<file path="src/rtl/exu_fpu_wb.sv">
`default_nettype none
// ============================================================================
// exu_fpu_wb : FP writeback stage - pending/capture tracking, result FIFO,
//              register busy bitmap and issue stall.   Rev 1.0
// ============================================================================
module exu_fpu_wb #(
  parameter int DEPTH = 2
) (
  input  logic        clk,
  input  logic        rst_l,
  input  logic        scan_mode,
  input  logic        issue_valid,
  input  logic [4:0]  issue_rd,
  input  logic        flush_lower,
  input  logic        fpu_finish,
  input  logic [31:0] fpu_result,
  input  logic [4:0]  fpu_fflags,
  input  logic        wb_ready,
  output logic        wb_valid,
  output logic [4:0]  wb_rd,
  output logic [31:0] wb_data,
  output logic        fflags_wr_en,
  output logic [4:0]  fflags_wr_data,
  output logic        issue_stall,
  output logic [31:0] rd_busy
);
  localparam int AW = $clog2(DEPTH);

  logic          pend_vld_q, pend_vld_d;
  logic [4:0]    pend_rd_q, pend_rd_d;
  logic          cap_vld_q, cap_vld_d;
  logic [4:0]    cap_rd_q, cap_rd_d;
  logic [AW-1:0] wr_ptr_q, wr_ptr_d, rd_ptr_q, rd_ptr_d;
  logic [AW:0]   count_q, count_d;
  logic [4:0]    mem_rd_q    [DEPTH];
  logic [4:0]    mem_rd_d    [DEPTH];
  logic [31:0]   mem_data_q  [DEPTH];
  logic [31:0]   mem_data_d  [DEPTH];
  logic [4:0]    mem_flags_q [DEPTH];
  logic [4:0]    mem_flags_d [DEPTH];

  logic          w_full, w_push, w_push_ok, w_pop;
  logic [AW+1:0] w_occ;
  logic [AW-1:0] w_off;
  logic [31:0]   w_rd_busy;
  logic          unused_scan;

  // Scan muxing lives in the flop cells themselves; nothing to do here.
  assign unused_scan = scan_mode;

  assign w_full    = (count_q == (AW+1)'(DEPTH));
  assign w_push    = cap_vld_q;
  assign w_pop     = wb_valid & wb_ready;
  assign w_push_ok = w_push & (~w_full | w_pop);

  always_comb begin
    pend_vld_d = pend_vld_q;
    pend_rd_d  = pend_rd_q;
    if (flush_lower) begin
      pend_vld_d = 1'b0;
    end else if (issue_valid) begin
      pend_vld_d = 1'b1;
      pend_rd_d  = issue_rd;
    end else if (fpu_finish) begin
      pend_vld_d = 1'b0;
    end
    cap_vld_d = fpu_finish & pend_vld_q & ~flush_lower;
    cap_rd_d  = pend_rd_q;
  end

  always_comb begin
    mem_rd_d    = mem_rd_q;
    mem_data_d  = mem_data_q;
    mem_flags_d = mem_flags_q;
    wr_ptr_d    = wr_ptr_q;
    rd_ptr_d    = rd_ptr_q;
    count_d     = count_q;
    if (w_push_ok) begin
      mem_rd_d[wr_ptr_q]    = cap_rd_q;
      mem_data_d[wr_ptr_q]  = fpu_result;
      mem_flags_d[wr_ptr_q] = fpu_fflags;
      wr_ptr_d              = wr_ptr_q + 1'b1;
    end
    if (w_pop) begin
      rd_ptr_d = rd_ptr_q + 1'b1;
    end
    if (w_push_ok && !w_pop) begin
      count_d = count_q + 1'b1;
    end else if (!w_push_ok && w_pop) begin
      count_d = count_q - 1'b1;
    end
  end

  always_ff @(posedge clk or negedge rst_l) begin
    if (!rst_l) begin
      pend_vld_q <= 1'b0;
      pend_rd_q  <= '0;
      cap_vld_q  <= 1'b0;
      cap_rd_q   <= '0;
      wr_ptr_q   <= '0;
      rd_ptr_q   <= '0;
      count_q    <= '0;
      for (int i = 0; i < DEPTH; i++) begin
        mem_rd_q[i]    <= '0;
        mem_data_q[i]  <= '0;
        mem_flags_q[i] <= '0;
      end
    end else begin
      pend_vld_q  <= pend_vld_d;
      pend_rd_q   <= pend_rd_d;
      cap_vld_q   <= cap_vld_d;
      cap_rd_q    <= cap_rd_d;
      wr_ptr_q    <= wr_ptr_d;
      rd_ptr_q    <= rd_ptr_d;
      count_q     <= count_d;
      mem_rd_q    <= mem_rd_d;
      mem_data_q  <= mem_data_d;
      mem_flags_q <= mem_flags_d;
    end
  end

  // Entry i is live when its distance from the head is below the count.
  always_comb begin
    w_rd_busy = '0;
    w_off     = '0;
    if (pend_vld_q) w_rd_busy[pend_rd_q] = 1'b1;
    if (cap_vld_q)  w_rd_busy[cap_rd_q]  = 1'b1;
    for (int i = 0; i < DEPTH; i++) begin
      w_off = AW'(i) - rd_ptr_q;
      if ({1'b0, w_off} < count_q) w_rd_busy[mem_rd_q[i]] = 1'b1;
    end
  end

  assign w_occ = (AW+2)'(count_q) + (AW+2)'(cap_vld_q) + (AW+2)'(pend_vld_q)
               - (AW+2)'(w_pop);

  assign wb_valid       = (count_q != '0);
  assign wb_rd          = mem_rd_q[rd_ptr_q];
  assign wb_data        = mem_data_q[rd_ptr_q];
  assign fflags_wr_data = mem_flags_q[rd_ptr_q];
  assign fflags_wr_en   = w_pop;
  assign issue_stall    = (pend_vld_q & ~fpu_finish) | (w_occ >= (AW+2)'(DEPTH));
  assign rd_busy        = w_rd_busy;

  a_no_overflow: assert property (@(posedge clk) disable iff (!rst_l)
    !(w_push && w_full && !w_pop));

endmodule
`default_nettype wire
</file>
<file path="config.mk">
export PLATFORM = asap7
export DESIGN_NAME = exu_fpu_wb
export DESIGN_NICKNAME = d
export VERILOG_FILES = /design/src/rtl/exu_fpu_wb.sv
export SDC_FILE = /design/constraint.sdc
export NUM_CORES = 1
export LEC_CHECK = 0
export BUFFER_PORTS_ARGS = -buffer_cell BUFx3_ASAP7_75t_R
export CORE_MARGIN = 1
export CORE_UTILIZATION = 60
export CORNER = BC
export CTS_CLUSTER_DIAMETER = 25
export DETAILED_ROUTE_END_ITERATION = 7
export PLACE_DENSITY = 0.82
export SLEW_MARGIN = 10
export SYNTH_ARGS = -nofsm -noshare
export SYNTH_HDL_FRONTEND = slang
export SYNTH_SLANG_ARGS = --single-unit
export TNS_END_PERCENT = 50
</file>
<file path="constraint.sdc">
# times in ps, capacitances in fF
create_clock -name clk -period 320 [get_ports clk]
set_input_delay 64 -clock clk [delete_from_list [all_inputs] [get_ports clk]]
set_output_delay 64 -clock clk [all_outputs]
set_load 2 [all_outputs]
</file>
# [Yosys cells after proc, flatten, opt, wreduce, memory -nomap -nowiden]
# Cells that the tools add are included.
[word_totals] reg_bits=100 output_inout_bits=77 wordCells=98
[classes] addsub=9 n_lt_le_gt_ge=14 eq_ne=1 n_mux=33 n_bitwise=15 n_reduce_logical=13
[op_table] cell="$mux W32" count=8
[op_table] cell="$or A32 B32 Y32" count=3
[op_table] cell="$bwmux W64" count=1
[op_table] cell="$mux W5" count=7
[op_table] cell="$demux W32 S1" count=1
[op_table] cell="$lt A5 B6 Y1 const B" count=4
[op_table] cell="$bwmux W10" count=2
[op_table] cell="$demux W1 S5" count=4
[op_table] cell="$ge A5 B1 Y1 const B" count=4
[op_table] cell="$logic_and A1 B1 Y1" count=7
[op_table] cell="$mux W1" count=7
[op_table] cell="$and A1 B1 Y1" count=5
[op_table] cell="$demux W5 S1" count=1
[op_table] cell="$ge A2 B2 Y1 const B" count=2
[op_table] cell="$lt A1 B2 Y1" count=2
[op_table] cell="$mux W2" count=2
[op_table] cell="$not A1 Y2" count=2
[op_table] cell="$reduce_bool A2 Y1" count=2
[op_table] cell="$add A2 B1 Y3" count=1
[op_table] cell="$add A3 B1 Y3" count=1
[op_table] cell="$ge A3 B2 Y1 const B" count=1
[op_table] cell="$not A1 Y1" count=3
[op_table] cell="$reduce_bool A3 Y1" count=1
[op_table] cell="$sub A3 B1 Y3" count=1
[op_table] cell="other kinds (9)" count=13

# [Longest topological paths before layout]
# Gate-level depths: netlist (run 1).
[depth] depth_word=11 ltp_mapped=7

# [Least setup slack after synthesis (run 1)]
# Ideal clock, no wire load.
[synth_timing] kind="register to output" from="reg cap_vld_q" to="out rd_busy[29]" arrival_time_ps=151.7 t_required_ps=256.0 path_slack_ps=104.3 path_stages_with_launch=6 path_buffers=2 cell_sequence="DFFASRHQNx1 BUFx2 NOR2x1 BUFx2 AO32x1 AO221x1"
[synth_between] elab_chain_len=5
[synth_rtl] element="start, declared" line="31" text="logic cap_vld_q, cap_vld_d;"
[synth_rtl] element="start signal, assigned" line="111" text="cap_vld_q <= cap_vld_d;"
[synth_rtl] element="$mux W32 *" line="127" text="if (cap_vld_q) w_rd_busy[cap_rd_q] = 1'b1;"
[synth_rtl] element="$or A32 B32 Y32 (no line)"
[synth_rtl] element="$mux W32 *" line="130" text="if ({1'b0, w_off} < count_q) w_rd_busy[mem_rd_q[i]] = 1'b1;"
[synth_rtl] element="$or A32 B32 Y32 (no line)"
[synth_rtl] element="$mux W32 *" line="130"
[synth_rtl] element="end, declared" line="25" text="output logic [31:0] rd_busy"
# Every way passes the cells marked *; elsewhere a longest branch is shown, timed or not.

# [Worst setup path after layout (run 1)]
[layout_timing] from="reg cap_rd_q[2]" to="out rd_busy[6]"
[layout_between] elab_chain_len=10 elab_cells_between_ends=11 classes_between="order compare (2); mux (5); bitwise (3); reduce/logical (1)"
[layout_rtl] element="start, declared" line="32" text="logic [4:0] cap_rd_q, cap_rd_d;"
[layout_rtl] element="start signal, assigned" line="112" text="cap_rd_q <= cap_rd_d;"
[layout_rtl] element="$lt A5 B6 Y1 (implied by the code) / $ge A5 B1 Y1 (equally long branches)" line="127"
[layout_rtl] element="$logic_and A1 B1 Y1 (implied by the code)" line="127"
[layout_rtl] element="$mux W1 (implied by the code)" line="127"
[layout_rtl] element="$demux W1 S5 *" line="127"
[layout_rtl] element="$or A32 B32 Y32 (no line) *"
[layout_rtl] element="$mux W32 *" line="127"
[layout_rtl] element="$or A32 B32 Y32 (no line)"
[layout_rtl] element="$mux W32 *" line="130"
[layout_rtl] element="$or A32 B32 Y32 (no line)"
[layout_rtl] element="$mux W32 *" line="130"
# Marks and branches as above.

==> results of run 1 <==
==> logic make-up after synthesis <==
logic type / share of synthesized area [%]
AO/OA/AOI/OAI: 27.3
AND/OR/NAND/NOR: 20.0
buffers and inverters: 7.18
flip-flops: 45.1
XOR/XNOR: 0.381
other: 0.0520
==> layout make-up <==
cell class | count | area (µm²)
Tie cell | 100 | 4.37
Timing Repair Buffer | 135 | 11.9
Tap cell | 86 | 2.51
Sequential cell | 100 | 37.9
Inverter | 66 | 2.89
Clock inverter | 4 | 0.569
Fill cell | 694 | 34.9
Multi-Input combinational cell | 403 | 40.2
Clock buffer | 12 | 1.40
==> metrics by stage <==
| step | std cells | util [%] | cell area, µm² | hold WS, ps | power [mW] |
|---|---|---|---|---|---|
| finish | 906 | 74.5 | 102 | 20.3 | 2.44 |
| global route | 906 | 74.5 | 102 | 17.3 | 2.52 |
| CTS | 906 | 74.4 | 102 | 20.7 | 2.44 |
| detailed placement | 888 | 72.8 | 99.6 | 46.8 | 2.17 |
| global placement | 888 | 72.8 | 99.6 | 46.8 | 2.14 |
| floorplan | 708 | - | 88.4 | 43.1 | 1.81 |
==> placed cells by master, fill, tap and decap left out, types with 2 or more instances in the layout <==
| cell | netlist | routed |
|---|---|---|
| BUFx3 | 1 | 133 |
| DFFASRHQNx1 | 100 | 100 |
| TIEHIx1 | 1 | 100 |
| INVx1 | 66 | 66 |
| OA21x2 | 54 | 54 |
| NAND2x1 | 53 | 52 |
| AO21x1 | 51 | 51 |
| AND2x2 | 49 | 49 |
| NOR2x1 | 49 | 49 |
| AO32x1 | 34 | 34 |
| AND3x1 | 32 | 32 |
| AO221x1 | 32 | 32 |
| AO21x2 | 30 | 30 |
| BUFx4 | 0 | 9 |
| AND4x1 | 5 | 5 |
| OAI21x1 | 2 | 2 |
| AOI211x1 | 2 | 2 |
| XNOR2x2 | 2 | 2 |
| OA211x2 | 2 | 2 |
| INVx4 | 0 | 2 |
| BUFx6f | 4 | 2 |
==> repair_timing <==
action | CTS | global route
setup endpoints to repair | 4 | 4
pin swaps | 0 | 0
cloned | 0 | 0
resized for setup | 0 | 1
setup buffers | 2 | 0
==> metal layers <==
metal	GRT usage (%)	wire length, µm	vias up
M1	-	-	2427
M2	26.7	608	3565
M3	24.8	971	606
M4	3.57	239	82
M5	3.74	66	0
M6	0	0	0
M7	0	0	-
==> worst paths after layout <==
kind / from / endpoint / slack (ps) / cells past startpoint
worst max-delay path: cap_rd_q[2] / rd_busy[6] / 7 / 5
worst min-delay path: issue_rd[1] / cap_rd_d[1] / 20 / 2
worst max register to register: count_q[1] / mem_data_q[60] / 96 / 5
worst min register to register: cap_rd_d[1] / cap_rd_q[1] / 48 / 1
max in group asynchronous: rst_l / mem_data_q[58] / 210 / 2
min in group asynchronous: rst_l / mem_data_q[15] / 22 / 1
==> power breakdown <==
group | total [mW] | internal [mW] | switching (mW)
Combinational | 1.26 | 0.679 | 0.584
Sequential | 0.901 | 0.741 | 0.160
Clock | 0.275 | 0.115 | 0.160
==> sequential cells by signal, summed over array words and instances, names as in the netlist <==
signal and cells:
count_q 2, mem_rd_q 10, pend_vld_q 1, mem_flags_q 10, mem_data_q 64, rd_ptr_q 1
cap_vld_q 1, cap_rd_d 5, cap_rd_q 5, wr_ptr_q 1
==> results.json, run 1 <==
{
  "port_buffers": 124,
  "hold_buffers": 0,
  "place_congestion": 0.604,
  "ys.flop_type": "DFFASRHQNx1",
  "synth_area_leaders": "DFFASRHQNx1 (45%), OA21x2 (6.6%), AO221x1 (5.5%)",
  "crit_path_end_kind": "primary output",
  "core.rowCount": 43,
  "setup_ws_ps": 6.59,
  "synth.distinct_cells": 26,
  "first_pass_iters": 4,
  "synth_top_area_cell": "DFFASRHQNx1",
  "timing.fmax_ghz": 3.19,
  "root_buffer": "BUFx4",
  "drv_cap": 0,
  "vdd_drop_max_mv": 9.84,
  "h-tree-depth": 3,
  "fin_crit_sh_pct": 97.9,
  "wl_per_cell_um": 2.08,
  "dp_slack_ps": 56.2,
  "yosysSeqAreaShare_pct": 45.1,
  "syn_inst": 609,
  "hold_class": "input pin to register",
  "fin_crit_ps": 313,
  "crit_required_ps": 256,
  "yosys_warnings": 1,
  "crit_type": "register to primary output",
  "antennaDiodeCount": 0,
  "grt_max_degree": 84,
  "crit_family": "flip-flops",
  "path_cells": "NOR2x1 -> AND3x1 -> AO32x1 -> AO221x1 -> BUFx3",
  "critPathLaunchType": "register",
  "wl_um": 1890,
  "cts_buffers": 9,
  "rsz0062_at_grt": "false",
  "grt_first_pass_wirelength_um": 3010,
  "setup_viol": 0,
  "drt_iter0_drc": 177,
  "die_area_um2": 192,
  "clock_path_buffers": 2,
  "place_hpwl_um": 1310,
  "drv_slew": 0,
  "cts_tree": "done",
  "syn_area_um2": 84.1,
  "cpPeakStageDelay_ps": 66,
  "fp.dieW_um": 13.8,
  "syn_area_per_cell_um2": 0.138,
  "synth_commonest_cells": "DFFASRHQNx1 (100), INVx1 (66), OA21x2 (54), NAND2x1 (53), AO21x1 (51)",
  "coreArea_um2": 137,
  "tightest_slew_ps": 136,
  "path_buf_inv": 1,
  "netlist.area_leader.share_pct": 45.1,
  "crit_fanout": 13,
  "die_y_um": 13.8,
  "grtUsageTotal_pct": 12.0,
  "cts.sinks": 100,
  "overflow": 0,
  "cellLeakagePower_nw": 52.3,
  "drive_above_1_share_pct": 35.6,
  "ys_seq_elements": 100,
  "clock_latency_ps": 52,
  "yosysMostFrequentCell": "DFFASRHQNx1",
  "power_density_nw_per_um2": 24000,
  "drc": 0,
  "route.antenna.remaining_nets": 0,
  "setup_tns_ps": 0,
  "path_clk_slew_ps": 24,
  "cp_slowest_cell": "DFFASRHQNx1",
  "io_pins": 126,
  "relSlewSlack_pct": 57.6,
  "start_util_pct": 61.5,
  "hold_viol": 0,
  "synthArstFlopShare_pct": 100,
  "status": "finished clean",
  "crit_arrival_ps": 249,
  "grt_pass1_vias": 6166,
  "vias_per_cell": 7.37,
  "clock_skew_ps": 6.09,
  "num_vias": 6680,
  "syn2layout_area_growth_pct": 21.0,
  "layout.nets": 864
}
No activity file was read; power rests on OpenSTA's default activity.
==> run 2, diff against run 1 <==
--- a/config.mk
+++ b/config.mk
@@ -6,12 +6,13 @@
 export NUM_CORES = 1
 export LEC_CHECK = 0
 export BUFFER_PORTS_ARGS = -buffer_cell BUFx3_ASAP7_75t_R
+export CAP_MARGIN = 5
 export CORE_MARGIN = 1
-export CORE_UTILIZATION = 60
+export CORE_UTILIZATION = 51
 export CORNER = BC
 export CTS_CLUSTER_DIAMETER = 25
 export DETAILED_ROUTE_END_ITERATION = 7
-export PLACE_DENSITY = 0.82
+export PLACE_DENSITY = 0.74
 export SLEW_MARGIN = 10
 export SYNTH_ARGS = -nofsm -noshare
 export SYNTH_HDL_FRONTEND = slang
==> constraint.sdc (replaced) <==
# times in ps, capacitances in fF
create_clock -name clk -period 270 [get_ports clk]
set_input_delay 54 -clock clk [delete_from_list [all_inputs] [get_ports clk]]
set_output_delay 54 -clock clk [all_outputs]
set_load 2 [all_outputs]
==> run 2 against run 1 <==
Register-to-register slack got worse by 46 ps. Sequential share of layout area fell by 1.3 points. Critical path depth did not move. Critical path type unchanged. Largest power group unchanged.
==> results.json, run 2 (synthesis results as in run 1) <==
{
  "status": "finished clean",
  "hold_buffers": 0,
  "cts_buffers": 9,
  "wl_m3_um": 1020,
  "crit_family": "buffers and inverters",
  "final_common_cell": "BUFx3",
  "port_buffers": 124,
  "cts_tree": "done",
  "die_area_um2": 220,
  "antennaDiodeCount": 0,
  "vdd_drop_max_mv": 6.11,
  "place_congestion": 0.583,
  "layout_common_cells": "BUFx3 (153), DFFASRHQNx1 (100), TIEHIx1 (100)",
  "final_util_pct": 64.9,
  "relSlewSlack_pct": 65.1,
  "top_register": "mem_data_q",
  "crit_arrival_ps": 213,
  "wl_m2_um": 660,
  "drc": 0,
  "cp_slowest_cell": "DFFASRHQNx1",
  "syn2layout_area_growth_pct": 25.3,
  "place_area_um2": 101,
  "largest_reg_flops": 64,
  "clock_path_buffers": 2,
  "r2r_start": "count_q[1]",
  "first_pass_iters": 4,
  "top_regs": "mem_data_q: 64 flops, mem_flags_q: 10 flops, mem_rd_q: 10 flops",
  "overflow": 0,
  "layout.nets": 893,
  "crit_path_end_kind": "primary output",
  "crit_type": "register to primary output",
  "highest_layer": "M5",
  "drive_above_1_share_pct": 39.5,
  "cpPeakStageDelay_ps": 47,
  "setup_viol": 0,
  "setup_ws_ps": 2.98,
  "grtUsageTotal_pct": 11.0,
  "core.rowCount": 47,
  "vias_per_cell": 7.17,
  "clock_latency_ps": 50,
  "total_power_mw": 2.95,
  "cp_common_cell": "BUFx3",
  "worstReg2RegEnd": "mem_rd_q[5]",
  "drt_iter0_drc": 195,
  "setup_tns_ps": 0,
  "tightest_slew_ps": 112,
  "crit_required_ps": 216,
  "h-tree-depth": 3,
  "path_buf_inv": 3,
  "drv_slew": 0,
  "drv_cap": 0,
  "place_hpwl_um": 1410,
  "grt_pass1_vias": 6383,
  "root_buffer": "BUFx4",
  "hold_viol": 0,
  "dp_slack_ps": 44.4,
  "crit_fanout": 53,
  "m4WireLength_um": 232,
  "grt_first_pass_wirelength_um": 3190,
  "hold_class": "input pin to asynchronous set/reset pin",
  "cellLeakagePower_nw": 56.0,
  "r2r_cells": 6,
  "die_y_um": 14.8,
  "nFillCells": 878,
  "grt_max_degree": 54,
  "stdcell_area_um2": 105,
  "io_pins": 126,
  "route.antenna.remaining_nets": 0,
  "fp.dieW_um": 14.8,
  "clock_skew_ps": 3.58,
  "wl_um": 1990,
  "rsz0062_at_grt": "true",
  "num_vias": 6758,
  "start_util_pct": 51.8,
  "critPathLaunchType": "register",
  "path_clk_slew_ps": 24,
  "wl_per_cell_um": 2.11,
  "path_cells": "BUFx3 -> BUFx8 -> NAND2x1 -> OA21x2 -> BUFx3",
  "power_density_nw_per_um2": 28000,
  "cp.depth": 5,
  "timing.fmax_ghz": 3.75,
  "r2r_setup_slack_ps": 51,
  "cts.sinks": 100,
  "fin_crit_sh_pct": 98.9,
  "fin_crit_ps": 267,
  "coreArea_um2": 162
}
==> run 2: cell count changes in the layout (fill, tap and decap cells not counted), sizes merged <==
cell | previous run | this run
BUF | 147 | 174
NOR2 | 50 | 51
INV | 69 | 70
==> run 2: how the worst max path moves through the flow <==
| stage | startpoint | to | slack [ps] |
|---|---|---|---|
| 4_1_cts | cap_vld_q | rd_busy[6] | 0.8 |
| 3_5_place_dp | cap_rd_q[4] | rd_busy[1] | 44 |
| 3_3_place_gp | cap_rd_q[4] | rd_busy[8] | 45 |
| 6_report | rd_ptr_q | wb_data[20] | 3 |
| 5_1_grt | rd_ptr_q | wb_data[9] | -10 |
| 2_1_floorplan | cap_vld_q | rd_busy[29] | 64 |
==> run 2: timing repair <==
| item | CTS | global route |
|---|---|---|
| resized for setup | 1 | 19 |
| endpoints found under the setup margin | 32 | 60 |
| setup buffers | 11 | 9 |
| pin swaps | 0 | 7 |
| gates cloned | 0 | 1 |
==> run 2: cell type report <==
type | instances | area (µm²) | area share, %
inverters | 66 | 2.90 | 2.75
tie cells | 100 | 4.37 | 4.15
well taps | 94 | 2.74 | 2.60
clock buffers | 11 | 1.39 | 1.31
clock inverters | 5 | 0.700 | 0.664
multi-input cells | 404 | 40.6 | 38.5
repair buffers | 163 | 14.8 | 14.1
flip-flops and latches | 100 | 37.9 | 36.0
==> run 2: report_power, final <==
part	leakage (nW)	switching (mW)	internal (mW)
Combinational	43.0	0.710	0.828
Sequential	11.5	0.185	0.878
Clock	1.52	0.203	0.145
Total	56.0	1.10	1.85
==> run 2: routing by layer <==
metal,vias to the layer above,global-route usage (%)
M1,2486,-
M2,3624,24.0
M7,-,0
M6,0,0
M3,551,22.9
M4,97,3.24
M5,0,3.30
==> run 2: stage by stage <==
step	instances	hold WS (ps)
floorplan	708	37.1
global placement	906	45.7
detailed placement	906	45.4
CTS	933	11.0
global route	943	9.95
finish	943	11.4
==> run 3, diff against run 2 <==
--- a/config.mk
+++ b/config.mk
@@ -5,14 +5,15 @@
 export SDC_FILE = /design/constraint.sdc
 export NUM_CORES = 1
 export LEC_CHECK = 0
+export ABC_AREA = 1
 export BUFFER_PORTS_ARGS = -buffer_cell BUFx3_ASAP7_75t_R
 export CAP_MARGIN = 5
 export CORE_MARGIN = 1
-export CORE_UTILIZATION = 51
+export CORE_UTILIZATION = 52
 export CORNER = BC
 export CTS_CLUSTER_DIAMETER = 25
 export DETAILED_ROUTE_END_ITERATION = 7
-export PLACE_DENSITY = 0.74
+export PLACE_DENSITY = 0.75
 export SLEW_MARGIN = 10
 export SYNTH_ARGS = -nofsm -noshare
 export SYNTH_HDL_FRONTEND = slang
==> run 3 against run 2 <==
The run now ends with negative setup slack unresolved. Clock-buffer cell count fell by 1. Core utilization fell by 1.4 points. Clock skew rose by 0.079 ps. Fmax fell by 1.1%. Critical path type unchanged. Critical endpoint is now rd_busy[29].
==> results.json, run 3 <==
{
  "layout_common_cells": "BUFx3 (140), NAND2x1 (102), DFFASRHQNx1 (100), TIEHIx1 (100), OAI21x1 (86)",
  "yosysMostFrequentCell": "NAND2x1",
  "grt_first_pass_wirelength_um": 3060,
  "crit_fanout": 8,
  "r2r_cells": 8,
  "crit_arrival_ps": 216,
  "overflow": 0,
  "netlist.area_leader.share_pct": 40.9,
  "r2r_setup_slack_ps": 49,
  "rsz0062_at_grt": "true",
  "final_util_pct": 63.6,
  "hold_buffers": 0,
  "path_clk_slew_ps": 22,
  "num_vias": 6615,
  "synth_top_area_cell": "DFFASRHQNx1",
  "critPathLaunch": "count_q[0]",
  "ys.flop_type": "DFFASRHQNx1",
  "vias_per_cell": 6.91,
  "syn_inst": 637,
  "die_area_um2": 236,
  "syn_area_per_cell_um2": 0.145,
  "start_util_pct": 52.7,
  "route.antenna.remaining_nets": 0,
  "cts.sinks": 100,
  "critPathLaunchType": "register",
  "fin_crit_ps": 270,
  "cts_buffers": 9,
  "synthArstFlopShare_pct": 100,
  "h-tree-depth": 3,
  "synth_commonest_cells": "NAND2x1 (105), DFFASRHQNx1 (100), OAI21x1 (86), AOI21x1 (71), AND2x2 (70)",
  "top_register": "mem_data_q",
  "wl_per_cell_um": 2.03,
  "crit_type": "register to primary output",
  "fp.dieW_um": 15.3,
  "yosysSeqAreaShare_pct": 40.9,
  "crit_path_end_kind": "primary output",
  "crit_required_ps": 216,
  "setup_ws_ps": -0.0750,
  "cellLeakagePower_nw": 63.2,
  "cts_tree": "done",
  "ys_seq_elements": 100,
  "synth_area_leaders": "DFFASRHQNx1 (41%), OAI21x1 (11%), NAND2x1 (9.9%)",
  "drc": 0,
  "worstReg2RegEnd": "mem_data_q[12]",
  "setup_viol": 1,
  "clock_path_buffers": 2,
  "timing.fmax_ghz": 3.70,
  "grt_pass1_vias": 6373,
  "failed_checks": "negative setup slack",
  "r2r_start": "count_q[1]",
  "coreArea_um2": 176,
  "drv_slew": 0,
  "clock_latency_ps": 50,
  "instances_no_fill": 957,
  "vdd_drop_max_mv": 7.09,
  "yosys_warnings": 1,
  "nFillCells": 925,
  "wl_um": 1950,
  "syn_area_um2": 92.6,
  "hold_class": "input pin to asynchronous set/reset pin",
  "place_hpwl_um": 1450,
  "hold_viol": 0,
  "drt_iter0_drc": 143,
  "place_congestion": 0.607,
  "synth.distinct_cells": 26,
  "final_common_cell": "BUFx3",
  "grt_max_degree": 48,
  "io_pins": 126,
  "status": "complete, but fails checks",
  "place_inst": 934,
  "layout.nets": 905,
  "fin_crit_sh_pct": 100,
  "port_buffers": 124,
  "antennaDiodeCount": 0,
  "first_pass_iters": 4,
  "tightest_slew_ps": 107,
  "crit_path_end": "rd_busy[29]",
  "total_power_mw": 3.17,
  "largest_reg_flops": 64,
  "die_y_um": 15.3,
  "clock_skew_ps": 3.66,
  "drive_above_1_share_pct": 33.6,
  "drv_cap": 0,
  "syn2layout_area_growth_pct": 20.6,
  "grtUsageTotal_pct": 10.2,
  "core.rowCount": 49,
  "top_regs": "mem_data_q: 64 flops, mem_flags_q: 10 flops, mem_rd_q: 10 flops",
  "power_density_nw_per_um2": 28400,
  "relSlewSlack_pct": 66.4,
  "root_buffer": "BUFx4"
}
==> run 3: logic make-up (layout without fill, tap and decap cells) <==
kind of cell	after synthesis	in the layout	synth area share, %
and+or+nand+nor	262	262	26.6
AOI/OAI and AO/OA	204	204	26.3
DFF	100	100	40.9
buffers and inverters	67	190	5.62
xor gates and xnor gates	3	3	0.519
other	1	100	0.0472
==> run 3: power by group <==
part	internal [mW]	total, mW	switching (mW)	leakage [nW]
clock network	0.105	0.288	0.183	1.07
registers	0.921	1.17	0.253	11.6
logic	0.785	1.71	0.926	50.5
total	1.81	3.17	1.36	63.2
==> run 3: cell type report <==
class | instances | area (µm²) | area share [%]
multi-input cells | 469 | 50.4 | 45.1
flip-flops and latches | 100 | 37.9 | 33.9
repair buffers | 148 | 13.4 | 12.0
tie cells | 100 | 4.37 | 3.92
well taps | 98 | 2.86 | 2.56
inverters | 28 | 1.41 | 1.27
clock buffers | 10 | 1.09 | 0.979
clock inverters | 4 | 0.321 | 0.287
==> run 3: routing by layer <==
layer	share of wire [%]	wire, µm	global-route usage [%]	vias to the layer above
M1	-	-	-	2476
M2	33	640	21.5	3665
M3	54	1050	22.0	389
M4	9.5	184	3.78	85
M5	3.8	74	2.67	0
M6	0	0	0	0
M7	0	0	0	-
==> run 3: per-stage QoR <==
step | hold slack [ps] | TNS, ps | setup WS, ps | cell area [µm²]
6_report | 12.2 | -0.0750 | -0.0750 | 112
3_3_place_gp | 36.7 | 0 | 30.8 | 108
3_5_place_dp | 37.3 | 0 | 29.6 | 108
2_1_floorplan | 35.9 | 0 | 60.8 | 97.0
4_1_cts | 12.2 | -17.2 | -2.66 | 111
5_1_grt | 9.75 | -211 | -8.41 | 112
==> run 3: worst min-delay path by stage <==
stage,slack (ps),from,endpoint,cells after the start
finish,12,rst_l,mem_data_q[36],1
global route,10,rst_l,mem_data_q[38],1
CTS,12,fpu_finish,cap_vld_q,2
detailed placement,37,mem_data_q[33],mem_data_q[33],1
global placement,37,mem_data_q[44],mem_data_q[44],1
floorplan,36,mem_data_q[41],mem_data_q[41],1
==> run 3: what timing repair did <==
action / in CTS / in global routing
setup buffers: 7 / 2
resized for setup: 28 / 6
endpoints found under the hold margin: 0 / 0
pin swaps: 18 / 11
endpoints found under the setup margin: 68 / 56
==> run 3: critical path: stages (launching register included) <==
cell,delay (ps)
DFFASRHQNx1,56
OAI21x1,26
AND3x2,43
AOI22x1,12
NAND2x1,11
BUFx3,15
